File: src/rtl/priority_encoder_nx_reg.sv
// -----------------------------------------------------------------------------
// priority_encoder_nx_reg
//
// Registered N-to-W priority encoder with a one-deep valid/ready output stage.
// A captured request vector is reduced to the index of its winning bit.
// MSB_PRIORITY=1 selects the highest set bit and 0 selects the lowest.
// The result is flagged as empty (any=0) or multi-hot (multi=1).
// Every accepted multi-hot vector bumps a saturating error counter.
//
// Ports
//   clk        : clock, rising edge
//   rst        : synchronous active-high reset
//   in_valid   : d carries a request vector this cycle
//   in_ready   : stage can take d this cycle (!out_valid || out_ready)
//   d[N-1:0]   : request vector, d[0] is index 0
//   out_valid  : a / any / multi hold a result
//   out_ready  : consumer takes the result this cycle
//   a[W-1:0]   : index of the winning request bit
//   any        : captured vector had at least one bit set
//   multi      : captured vector had two or more bits set
//   err_count  : saturating count of accepted multi-hot vectors
// -----------------------------------------------------------------------------
module priority_encoder_nx_reg #(
   parameter int  N            = 8,
   parameter bit  MSB_PRIORITY = 1'b1,
   parameter int  CNT_W        = 8,
   localparam int W            = $clog2(N)
) (
   input  logic             clk,
   input  logic             rst,
   input  logic             in_valid,
   output logic             in_ready,
   input  logic [N-1:0]     d,
   output logic             out_valid,
   input  logic             out_ready,
   output logic [W-1:0]     a,
   output logic             any,
   output logic             multi,
   output logic [CNT_W-1:0] err_count
);

   typedef enum logic {
      EMPTY = 1'b0,
      FULL  = 1'b1
   } state_t;

   state_t           state_reg;
   logic [W-1:0]     a_reg;
   logic             any_reg;
   logic             multi_reg;
   logic [CNT_W-1:0] err_count_reg;

   logic [W-1:0]     win_idx;
   logic             any_hot;
   logic             multi_hot;
   logic             accept;

   // The loop only ever assigns indices 0..N-1, so a non-power-of-two N
   // can never produce an out-of-range index.
   generate
      if (MSB_PRIORITY) begin : g_msb
         // Ascending scan: the last (highest) set bit overwrites earlier ones.
         always_comb begin
            win_idx = '0;
            for (int i = 0; i < N; i++) begin
               if (d[i]) win_idx = W'(i);
            end
         end
      end else begin : g_lsb
         // Descending scan: the last (lowest) set bit overwrites earlier ones.
         always_comb begin
            win_idx = '0;
            for (int i = N - 1; i >= 0; i--) begin
               if (d[i]) win_idx = W'(i);
            end
         end
      end
   endgenerate

   assign any_hot   = |d;
   // Clearing the lowest set bit leaves something only if two or more were set.
   assign multi_hot = |(d & (d - N'(1)));

   assign out_valid = (state_reg == FULL);
   assign in_ready  = !out_valid || out_ready;
   assign accept    = in_valid && in_ready;

   always_ff @(posedge clk) begin
      if (rst) begin
         state_reg     <= EMPTY;
         a_reg         <= '0;
         any_reg       <= 1'b0;
         multi_reg     <= 1'b0;
         err_count_reg <= '0;
      end else begin
         if (accept) begin
            // Covers both a fill from EMPTY and a same-edge pop+push in FULL.
            state_reg <= FULL;
            a_reg     <= win_idx;
            any_reg   <= any_hot;
            multi_reg <= multi_hot;
            if (multi_hot && (err_count_reg != {CNT_W{1'b1}})) begin
               err_count_reg <= err_count_reg + CNT_W'(1);
            end
         end else if ((state_reg == FULL) && out_ready) begin
            state_reg <= EMPTY;
         end
      end
   end

   assign a         = a_reg;
   assign any       = any_reg;
   assign multi     = multi_reg;
   assign err_count = err_count_reg;

endmodule

File: config.mk
export PLATFORM = asap7
export DESIGN_NAME = priority_encoder_nx_reg
export DESIGN_NICKNAME = d
export VERILOG_FILES = /design/src/rtl/priority_encoder_nx_reg.sv
export SDC_FILE = /design/constraint.sdc
export NUM_CORES = 1
export LEC_CHECK = 0
export ABC_AREA = 1
export BUFFER_PORTS_ARGS = -buffer_cell BUFx2_ASAP7_75t_R
export CAP_MARGIN = 20
export CORE_MARGIN = 1.2
export CORE_UTILIZATION = 47
export CORNER = TC
export DETAILED_ROUTE_END_ITERATION = 16
export PLACE_DENSITY = 0.75
export SLEW_MARGIN = 20
export SYNTH_ARGS = -nofsm -noshare
export SYNTH_HDL_FRONTEND = slang
export SYNTH_SLANG_ARGS = --single-unit
File: constraint.sdc
# times in ps, capacitances in fF
create_clock -name clk -period 220 [get_ports clk]
set_input_delay 55 -clock clk [delete_from_list [all_inputs] [get_ports clk]]
set_output_delay 55 -clock clk [all_outputs]
set_load 1 [all_outputs]
==> impl_metrics.csv, run 1 <==
group,metric,value,unit
yosys,synth_comb_area_leader,"simple AND/OR/NAND/NOR gates",
sta,relSlewSlack,0.728,
global_routing,grt.total_usage,0.0527,
sta,finClkSkew,2.86,ps
clocking,cts_tree,"built",
finish,fin_cells,210,
setup_path,endpoint_kind,"output pin",
sta,hold_viol,0,
yosys,synth.distinct_cells,22,
finish,antennaDiodeCount,0,
routing,drtPass1Iterations,2,
routing,avgViaCountPerCell,5.23,
setup_path,worst_ep_required_time,165,ps
yosys,syn_area_per_cell,0.126,µm²
routing,routedWlPerCell,1.24,µm
routing,wl_m3,138,µm
yosys,ys_warn_count,1,
place,dp.cells,200,
die,fp.dieW,7.99,µm
power_and_ir_drop,p_leak,20.0,nW
setup_path,worst-setup-path-type,"reg2out",
sta,period_needed,220,ps
setup_path,critical_path.max_fanout,2,
sta,hold_ws,37.6,ps
setup_path,worstPathCellList,"INVx8 -> BUFx6f -> BUFx6f",
routing,routed-wl-m4,11,µm
place,globalplace.congestion,0.460,
sta,max_clock_freq,4550,MHz
sta,max_slew.worst_pin.slew,87.1,ps
setup_path,path_common_cell,"BUFx6f",
routing,wl_m2,93,µm
finish,largest_reg_flops,8,
yosys,synth_xor_area_frac,0.0654,
global_routing,first_global_vias,1146,
global_routing,grt_max_degree,12,
setup_path,cp_top_family,"flip-flops",
yosys,synth-seq-cells,14,
die,initial_core_util,0.495,
yosys,netlist.area_leader.share,0.278,
routing,via_count,1099,
sta,final-setup-viol-count,0,
clocking,path_clk_slew,25,ps
clocking,h-tree-depth,1,
outcome,status,"completed",
setup_path,crit_slowest_cell,"DFFHQNx2",
clocking,cts_buffers,3,
sta,drv_slew,0,
finish,final_nets,184,
global_routing,grt_pass1_wl,457,µm
sta,rsz0062_at_grt,"yes",
clocking,clockBufferDepth,2,
routing,routed_wl,260,µm
setup_path,max_stage_delay,78,ps
power_and_ir_drop,ir_drop,4100,µV
yosys,yosysSeqAreaShare,0.278,
finish,drive_gt1_frac,0.512,
power_and_ir_drop,power_density,8150,nW/µm²
setup_path,crit_buf_inv,3,
place,dp_hpwl,227,µm
setup_path,arrival,165,ps
global_routing,globalRoute.totalOverflow,0,
yosys,synth-adder-area-share,0,
routing,drc_errors,0,
yosys,synthCells,117,
finish,syn2layout_area_growth,39.6,%
clocking,clk_latency,42,ps
min_path,hp-class,"in2reg",
yosys,yosys.area.top_type,"DFFHQNx1",
yosys,synth_fp_nets,129,
routing,drtIter0Drc,3,
run,drv_cap,0,
place,io_buffers,26,
yosys,synth.area.top_cells,"DFFHQNx1, AOI21x1, NAND3x1, OAI21x1, INVx1",
die,die_h,7.99,µm
die,fp.dieArea,63.9,µm²
yosys,synth_area,14.7,µm²
die,core,29.7,µm²
clocking,cts_root_buf,"BUFx2",
setup_path,worst_setup_path_start_kind,"register",
die,ios,27,
clocking,cts_sinks,14,
routing,ant_nets,0,
yosys,synth_compound_area_frac,0.258,
die,placementRows,20,
yosys,async_flop_share,0,
sta,post-route-period-util,0.999,
yosys,synth_ff_type,"DFFHQNx1",
yosys,synthSimpleGateAreaFrac,0.301,
sta,tns,0,ps
finish,post-route-util,0.691,
## metal layers
| layer | GRT usage | part of all wire | up-vias |
|---|---|---|---|
| M1 | - | - | 473 |
| M2 | 0.106 | 0.36 | 573 |
| M3 | 0.109 | 0.53 | 35 |
| M4 | 0.0124 | 0.042 | 18 |
| M5 | 0.0298 | 0.065 | 0 |
| M6 | 0 | 0 | 0 |
| M7 | 0 | 0 | - |
## metrics by stage
stage / instance area [µm²] / setup WS, ps / power [W]
after floorplan: 14.7 / -15.8 / 0.000112
after global placement: 19.4 / -21.9 / 0.000130
after detailed placement: 19.4 / -25.2 / 0.000131
after CTS: 20.3 / -0.560 / 0.000168
after global routing: 20.5 / -5.78 / 0.000173
final: 20.5 / 0.180 / 0.000167
## final cells by class
class | instances | area, µm²
clock buffer | 3 | 0.219
fill | 164 | 9.20
inverter | 26 | 1.36
multi-input combinational | 75 | 9.19
sequential | 14 | 4.11
tap | 40 | 1.17
timing repair buffer | 52 | 4.51
## worst reg2reg max path, stage by stage (launching register included)
cell      delay (ps)
DFFHQNx2          78
INVx8             14
NAND3x2           16
NOR2x1            19
AND3x1            30
BUFx6f            23
OAI21x1           13
AOI21x1           15
## cells in the final DEF, fill, tap and decap left out
cell | synthesis | final
AND2x2 | 2 | 2
NAND2x2 | 1 | 1
BUFx2 | 1 | 26
AOI21x1 | 12 | 12
BUFx6f | 0 | 5
INVx3 | 1 | 3
AO21x1 | 7 | 7
OAI21x1 | 10 | 10
AND3x1 | 1 | 1
DFFHQNx2 | 0 | 2
NAND3x1 | 8 | 8
DFFHQNx1 | 14 | 12
XOR2x2 | 6 | 6
BUFx3 | 1 | 24
INVx2 | 1 | 2
NOR2x1 | 4 | 4
INVx1 | 23 | 20
INVx8 | 1 | 1
NOR2x2 | 6 | 6
NOR3x2 | 1 | 1
OA21x2 | 6 | 6
NAND3x2 | 1 | 1
AND2x4 | 1 | 1
NAND2x1 | 9 | 9
## logic make-up after synthesis
| kind of cell | after synthesis |
|---|---|
| AO/OA/AOI/OAI | 35 |
| XOR/XNOR | 6 |
| flip-flops | 14 |
| AND/OR/NAND/NOR | 34 |
| buffers and inverters | 28 |
## cells in the mapped netlist, types with 2 or more instances
cell	n
OA21x2	6
NOR2x1	4
AOI21x1	12
NAND2x1	9
NOR2x2	6
NAND3x1	8
XOR2x2	6
AND2x2	2
AO21x1	7
OAI21x1	10
INVx1	23
DFFHQNx1	14
## worst paths after layout
check	startpoint	cells past startpoint	slack, ps	to
max	err_count[4]	3	0.2	err_count[4]
min	in_valid	2	38	out_valid
max reg2reg	err_count[4]	7	2	err_count[3]
min reg2reg	a[2]	2	66	a[2]
## repair_timing
item	CTS	global route
pin swaps	2	5
hold endpoints to repair	0	0
setup buffers	5	2
resized for setup	8	5
setup endpoints to repair	7	11
hold buffers	0	0
## where the power goes
part           switching, W  internal [W]
Combinational     0.0000252     0.0000237
Clock             0.0000233     0.0000142
Sequential       0.00000234     0.0000787
Power figures use the tool's default switching activity.
==> run 2, diff against run 1 <==
--- a/config.mk
+++ b/config.mk
@@ -9,10 +9,10 @@
 export BUFFER_PORTS_ARGS = -buffer_cell BUFx2_ASAP7_75t_R
 export CAP_MARGIN = 20
 export CORE_MARGIN = 1.2
-export CORE_UTILIZATION = 47
+export CORE_UTILIZATION = 40
 export CORNER = TC
 export DETAILED_ROUTE_END_ITERATION = 16
-export PLACE_DENSITY = 0.75
+export PLACE_DENSITY = 0.66
 export SLEW_MARGIN = 20
 export SYNTH_ARGS = -nofsm -noshare
 export SYNTH_HDL_FRONTEND = slang
==> run 2 against run 1 <==
- largest cell class unchanged
- utilization is 7.1 points lower
- total power is 0.46% higher
- largest power group unchanged
- clock power hardly changed
- fmax is 0.14% lower
- flip-flop and latch count stayed put
- the run now ends with setup timing unresolved
- worst setup slack worse by 0.31 ps
- highest routed layer unchanged
- clock skew is 0.26 ps higher
- design area is 2.6% higher
- critical endpoint unchanged
- non-clock buffer count is 6 higher
==> impl_metrics.csv, run 2 (synthesized netlist as in run 1, its figures left out) <==
group,metric,value,unit
finish,final_common_cell,"BUFx3",
finish,post-route-util,0.620,
place,globalplace.congestion,0.478,
routing,routed-wl-m4,16,µm
power_and_ir_drop,power_density,7980,nW/µm²
routing,wl_m2,101,µm
routing,wl_m3,125,µm
run,drv_cap,0,
finish,largest_reg_flops,8,
sta,max_slew.worst_pin.slew,87.2,ps
power_and_ir_drop,ir_drop,2730,µV
die,placementRows,21,
min_path,hp-class,"in2reg",
place,dp_hpwl,225,µm
clocking,clk_latency,42,ps
routing,drc_errors,0,
clocking,cts_tree,"built",
routing,drtIter0Drc,2,
clocking,clockBufferDepth,2,
routing,via_count,1143,
sta,finClkSkew,3.12,ps
routing,avgViaCountPerCell,5.24,
routing,ant_nets,0,
sta,rsz0062_at_grt,"yes",
clocking,h-tree-depth,1,
global_routing,first_global_vias,1145,
finish,most-common-layout-cells,"BUFx3, BUFx2, INVx1",
clocking,cts_sinks,14,
sta,relSlewSlack,0.728,
die,fp.dieArea,71.6,µm²
setup_path,worst_ep_required_time,165,ps
outcome,violations,"setup timing",
finish,antennaDiodeCount,0,
finish,fin_cells,218,
die,initial_core_util,0.433,
sta,period_needed,220,ps
power_and_ir_drop,p_leak,21.0,nW
die,core,34.0,µm²
routing,routed_wl,264,µm
routing,top_layer,"M5",
setup_path,worst_setup_path_start_kind,"register",
power_and_ir_drop,total_power,0.000168,W
die,fp.dieW,8.46,µm
setup_path,worst-setup-path-type,"reg2out",
routing,routedWlPerCell,1.21,µm
outcome,status,"complete, but fails checks",
clocking,cts_root_buf,"BUFx2",
setup_path,arrival,165,ps
global_routing,grt.total_usage,0.0509,
finish,drive_gt1_frac,0.528,
finish,syn2layout_area_growth,43.2,%
place,io_buffers,26,
sta,drv_slew,0,
die,ios,27,
clocking,path_clk_slew,26,ps
sta,final-setup-viol-count,1,
global_routing,grt_max_degree,12,
setup_path,endpoint_kind,"output pin",
finish,final_nets,190,
place,dp.cells,204,
setup_path,critical_path.max_fanout,2,
clocking,cts_buffers,3,
global_routing,globalRoute.totalOverflow,0,
sta,timing.final.ws_setup,-0.135,ps
sta,max_clock_freq,4540,MHz
sta,post-route-period-util,1.00,
routing,drtPass1Iterations,2,
sta,hold_viol,0,
global_routing,grt_pass1_wl,458,µm
die,die_h,8.46,µm
-- run 2: power breakdown --
part | switching, W | internal (W)
Sequential | 0.00000237 | 0.0000787
Clock | 0.0000233 | 0.0000142
Combinational | 0.0000251 | 0.0000245
Total | 0.0000508 | 0.000117
-- run 2: per-stage QoR --
step	worst slack, ps	instance area [µm²]	setup TNS, ps	hold WS, ps
2_1_floorplan	-15.8	14.7	-111	51.0
3_3_place_gp	-21.8	19.6	-175	66.7
3_5_place_dp	-27.4	19.6	-219	68.0
4_1_cts	-0.389	20.5	-0.389	37.2
5_1_grt	-8.55	21.1	-48.5	35.3
6_report	-0.135	21.1	-0.135	37.9
-- run 2: critical path: stages, from the launching register on --
cell,delay (ps)
DFFHQNx2,78
INVx8,14
BUFx6f,17
BUFx6f,14
-- run 2: path summary, 6_finish.rpt --
check	from	to	slack, ps	cells past startpoint
worst max-delay path	err_count[4]	err_count[4]	-0.1	3
worst min-delay path	in_valid	out_valid	38	2
worst max register to register	err_count[4]	err_count[5]	0.1	7
worst min register to register	err_count[7]	err_count[7]	67	2
-- run 2: timing repair --
item / CTS / global route
hold buffers: 0 / 0
cloned: 0 / 0
setup endpoints to repair: 5 / 12
resized for setup: 8 / 5
setup buffers: 5 / 6
endpoints found under the hold margin: 0 / 0
pin swaps: 0 / 10
-- run 2: area by class of cell --
cell class | count | area (µm²)
Clock buffer | 3 | 0.219
Fill cell | 198 | 12.9
Inverter | 26 | 1.36
Multi-Input combinational cell | 75 | 9.19
Sequential cell | 14 | 4.11
Tap cell | 42 | 1.22
Timing Repair Buffer | 58 | 4.97
-- run 2: metal layers --
layer | up-vias | track usage
M7 | - | 0
M6 | 0 | 0
M5 | 0 | 0.0324
M4 | 18 | 0.0119
M3 | 44 | 0.104
M2 | 596 | 0.101
M1 | 485 | -
==> run 3, diff against run 2 <==
--- a/config.mk
+++ b/config.mk
@@ -8,7 +8,8 @@
 export ABC_AREA = 1
 export BUFFER_PORTS_ARGS = -buffer_cell BUFx2_ASAP7_75t_R
 export CAP_MARGIN = 20
-export CORE_MARGIN = 1.2
+export CORE_ASPECT_RATIO = 0.75
+export CORE_MARGIN = 1
 export CORE_UTILIZATION = 40
 export CORNER = TC
 export DETAILED_ROUTE_END_ITERATION = 16
==> run 3 against run 2 <==
- the flow still finishes with violations (setup timing)
- flip-flop and latch count stayed put
- count of clock-buffer cells in the layout grew 1
- clock power grew 30%
- total power grew 7.6%
- die area is 8.9% lower
- combinational power rose by 3%
- non-clock buffer count unchanged
- fmax down 1.4%
- global-route usage increased by 0.88 points
- critical path type unchanged
- critical endpoint unchanged
- largest cell class unchanged
==> impl_metrics.csv, run 3 (synthesized netlist as in run 1, its figures left out) <==
group,metric,value,unit
outcome,status,"complete, but fails checks",
global_routing,grt_max_degree,10,
power_and_ir_drop,p_leak,21.4,nW
clocking,path_clk_slew,29,ps
global_routing,busiest_layer,"M2",
routing,avgViaCountPerCell,5.30,
sta,finClkSkew,3.64,ps
sta,final-setup-viol-count,5,
global_routing,grt.total_usage,0.0597,
power_and_ir_drop,switching_share,0.301,
place,dp_hpwl,237,µm
finish,syn2layout_area_growth,44.1,%
power_and_ir_drop,switching_power,0.0000545,W
setup_path,worstPathCellList,"INVx8 -> BUFx6f -> BUFx6f",
die,placementRows,19,
clocking,cts_tree,"built",
global_routing,globalRoute.totalOverflow,0,
routing,routed-wl-m4,25,µm
sta,timing.final.ws_setup,-3.18,ps
min_path,min_from,"rst",
sta,hold_viol,0,
die,ios,27,
routing,drtIter0Drc,6,
routing,via_count,1139,
setup_path,endpoint_kind,"output pin",
routing,wl_m3,136,µm
die,die_h,7.25,µm
sta,drv_slew,0,
clocking,clk_latency,44,ps
setup_path,reg2reg_setup_slack,-2,ps
setup_path,cp_top_family,"flip-flops",
setup_path,crit_slowest_cell,"DFFHQNx2",
routing,routedWlPerCell,1.34,µm
power_and_ir_drop,clkPwrFrac,0.270,
setup_path,arrival,168,ps
sta,period_needed,223,ps
die,initial_core_util,0.412,
run,drv_cap,0,
finish,final_nets,190,
finish,drive_gt1_frac,0.537,
sta,max_slew.worst_pin.slew,86.2,ps
sta,post-route-period-util,1.01,
setup_path,r2r-start,"err_count[4]",
setup_path,worst_setup_path_start_kind,"register",
sta,max_clock_freq,4480,MHz
die,core,35.7,µm²
routing,ant_nets,0,
routing,routed_wl,289,µm
routing,wl_m2,115,µm
global_routing,m2_usage,0.128,
setup_path,crit_buf_inv,3,
routing,drtPass1Iterations,2,
power_and_ir_drop,p_int,0.000126,W
setup_path,path_common_cell,"BUFx6f",
clocking,h-tree-depth,1,
finish,most-common-layout-cells,"BUFx3, BUFx2, INVx1",
place,place_ws,-24.6,ps
global_routing,grt_use_m4,0.0226,
setup_path,setup.worst_path.start,"err_count[4]",
clocking,cts_buffers,3,
clocking,clockBufferDepth,2,
min_path,holdPathStages,2,
clocking,cts_sinks,14,
sta,relSlewSlack,0.731,
setup_path,worstReg2RegEnd,"err_count[2]",
sta,hold_ws,32.2,ps
setup_path,critical_path.max_fanout,2,
min_path,whs_endpoint,"err_count[5]",
routing,drc_errors,0,
sta,rsz0062_at_grt,"yes",
finish,antennaDiodeCount,0,
setup_path,worst_ep_required_time,165,ps
min_path,hp-class,"in2reg",
clocking,cts_root_buf,"BUFx2",
power_and_ir_drop,ir_drop,2610,µV
finish,fillers,197,
setup_path,r2r_cells,7,
place,globalplace.congestion,0.480,
finish,largest_reg_flops,8,
place,dp.cells,197,
place,io_buffers,26,
global_routing,use_m3,0.120,
finish,fin_cells,215,
setup_path,worst-setup-path-type,"reg2out",
finish,final_common_cell,"BUFx3",
setup_path,max_stage_delay,79,ps
die,fp.dieW,9.00,µm
global_routing,first_global_vias,1179,
die,fp.dieArea,65.3,µm²
outcome,violations,"setup timing",
global_routing,grt_pass1_wl,485,µm
power_and_ir_drop,p_comb_frac,0.283,
power_and_ir_drop,seq_power_share,0.447,
power_and_ir_drop,power_density,8540,nW/µm²
clocking,cts_hold_buf,0,
[run 3: what timing repair did]
| item | 4_1_cts | 5_1_grt |
|---|---|---|
| pin swaps | 3 | 9 |
| setup buffers | 10 | 5 |
| gates resized for setup | 10 | 5 |
| setup endpoints to repair | 13 | 13 |
[run 3: worst max-delay path by stage]
stage	end	cells past startpoint	slack, ps
global placement	err_count[7]	8	-20
CTS	err_count[4]	3	-3
global route	err_count[1]	7	-10
detailed placement	err_count[7]	8	-25
finish	err_count[4]	3	-3
floorplan	err_count[1]	6	-16
[run 3: worst reg2reg max path: cells and delay by family, from the launching register on]
kind,cells,stage delay (ps)
DFF,1,79
and+or+nand+nor,3,65
buffers and inverters,2,37
AOI/OAI and AO/OA,2,28
[run 3: layout make-up]
type / count / area, µm² / share of cell area
multi-input combinational: 75 / 9.19 / 0.433
clock buffer: 4 / 0.335 / 0.0158
tap: 38 / 1.11 / 0.0523
inverter: 26 / 1.36 / 0.0640
timing repair buffer: 58 / 5.10 / 0.241
sequential: 14 / 4.11 / 0.194
[run 3: stage by stage]
stage          TNS, ps  instance area (µm²)  power [W]  utilization
6_report         -11.1                 21.2   0.000181        0.593
2_1_floorplan     -111                 14.7   0.000112            -
5_1_grt          -70.4                 21.2   0.000187        0.593
3_5_place_dp      -204                 19.3   0.000131        0.540
3_3_place_gp      -159                 19.3   0.000130        0.540
4_1_cts          -2.69                 20.7   0.000180        0.580
[run 3: routing by layer]
metal	part of all wire	up-vias
M2	0.40	589
M5	0.042	0
M3	0.47	49
M1	-	487
M7	0	-
M6	0	0
M4	0.087	14
[run 3: power by group through the flow]
| stage | sequential [W] | combinational, W | clock [W] |
|---|---|---|---|
| global placement | 0.0000841 | 0.0000456 | 0 |
| CTS | 0.0000810 | 0.0000491 | 0.0000494 |
| finish | 0.0000810 | 0.0000513 | 0.0000488 |
| global route | 0.0000812 | 0.0000537 | 0.0000521 |
| floorplan | 0.0000844 | 0.0000276 | 0 |
| detailed placement | 0.0000842 | 0.0000464 | 0 |
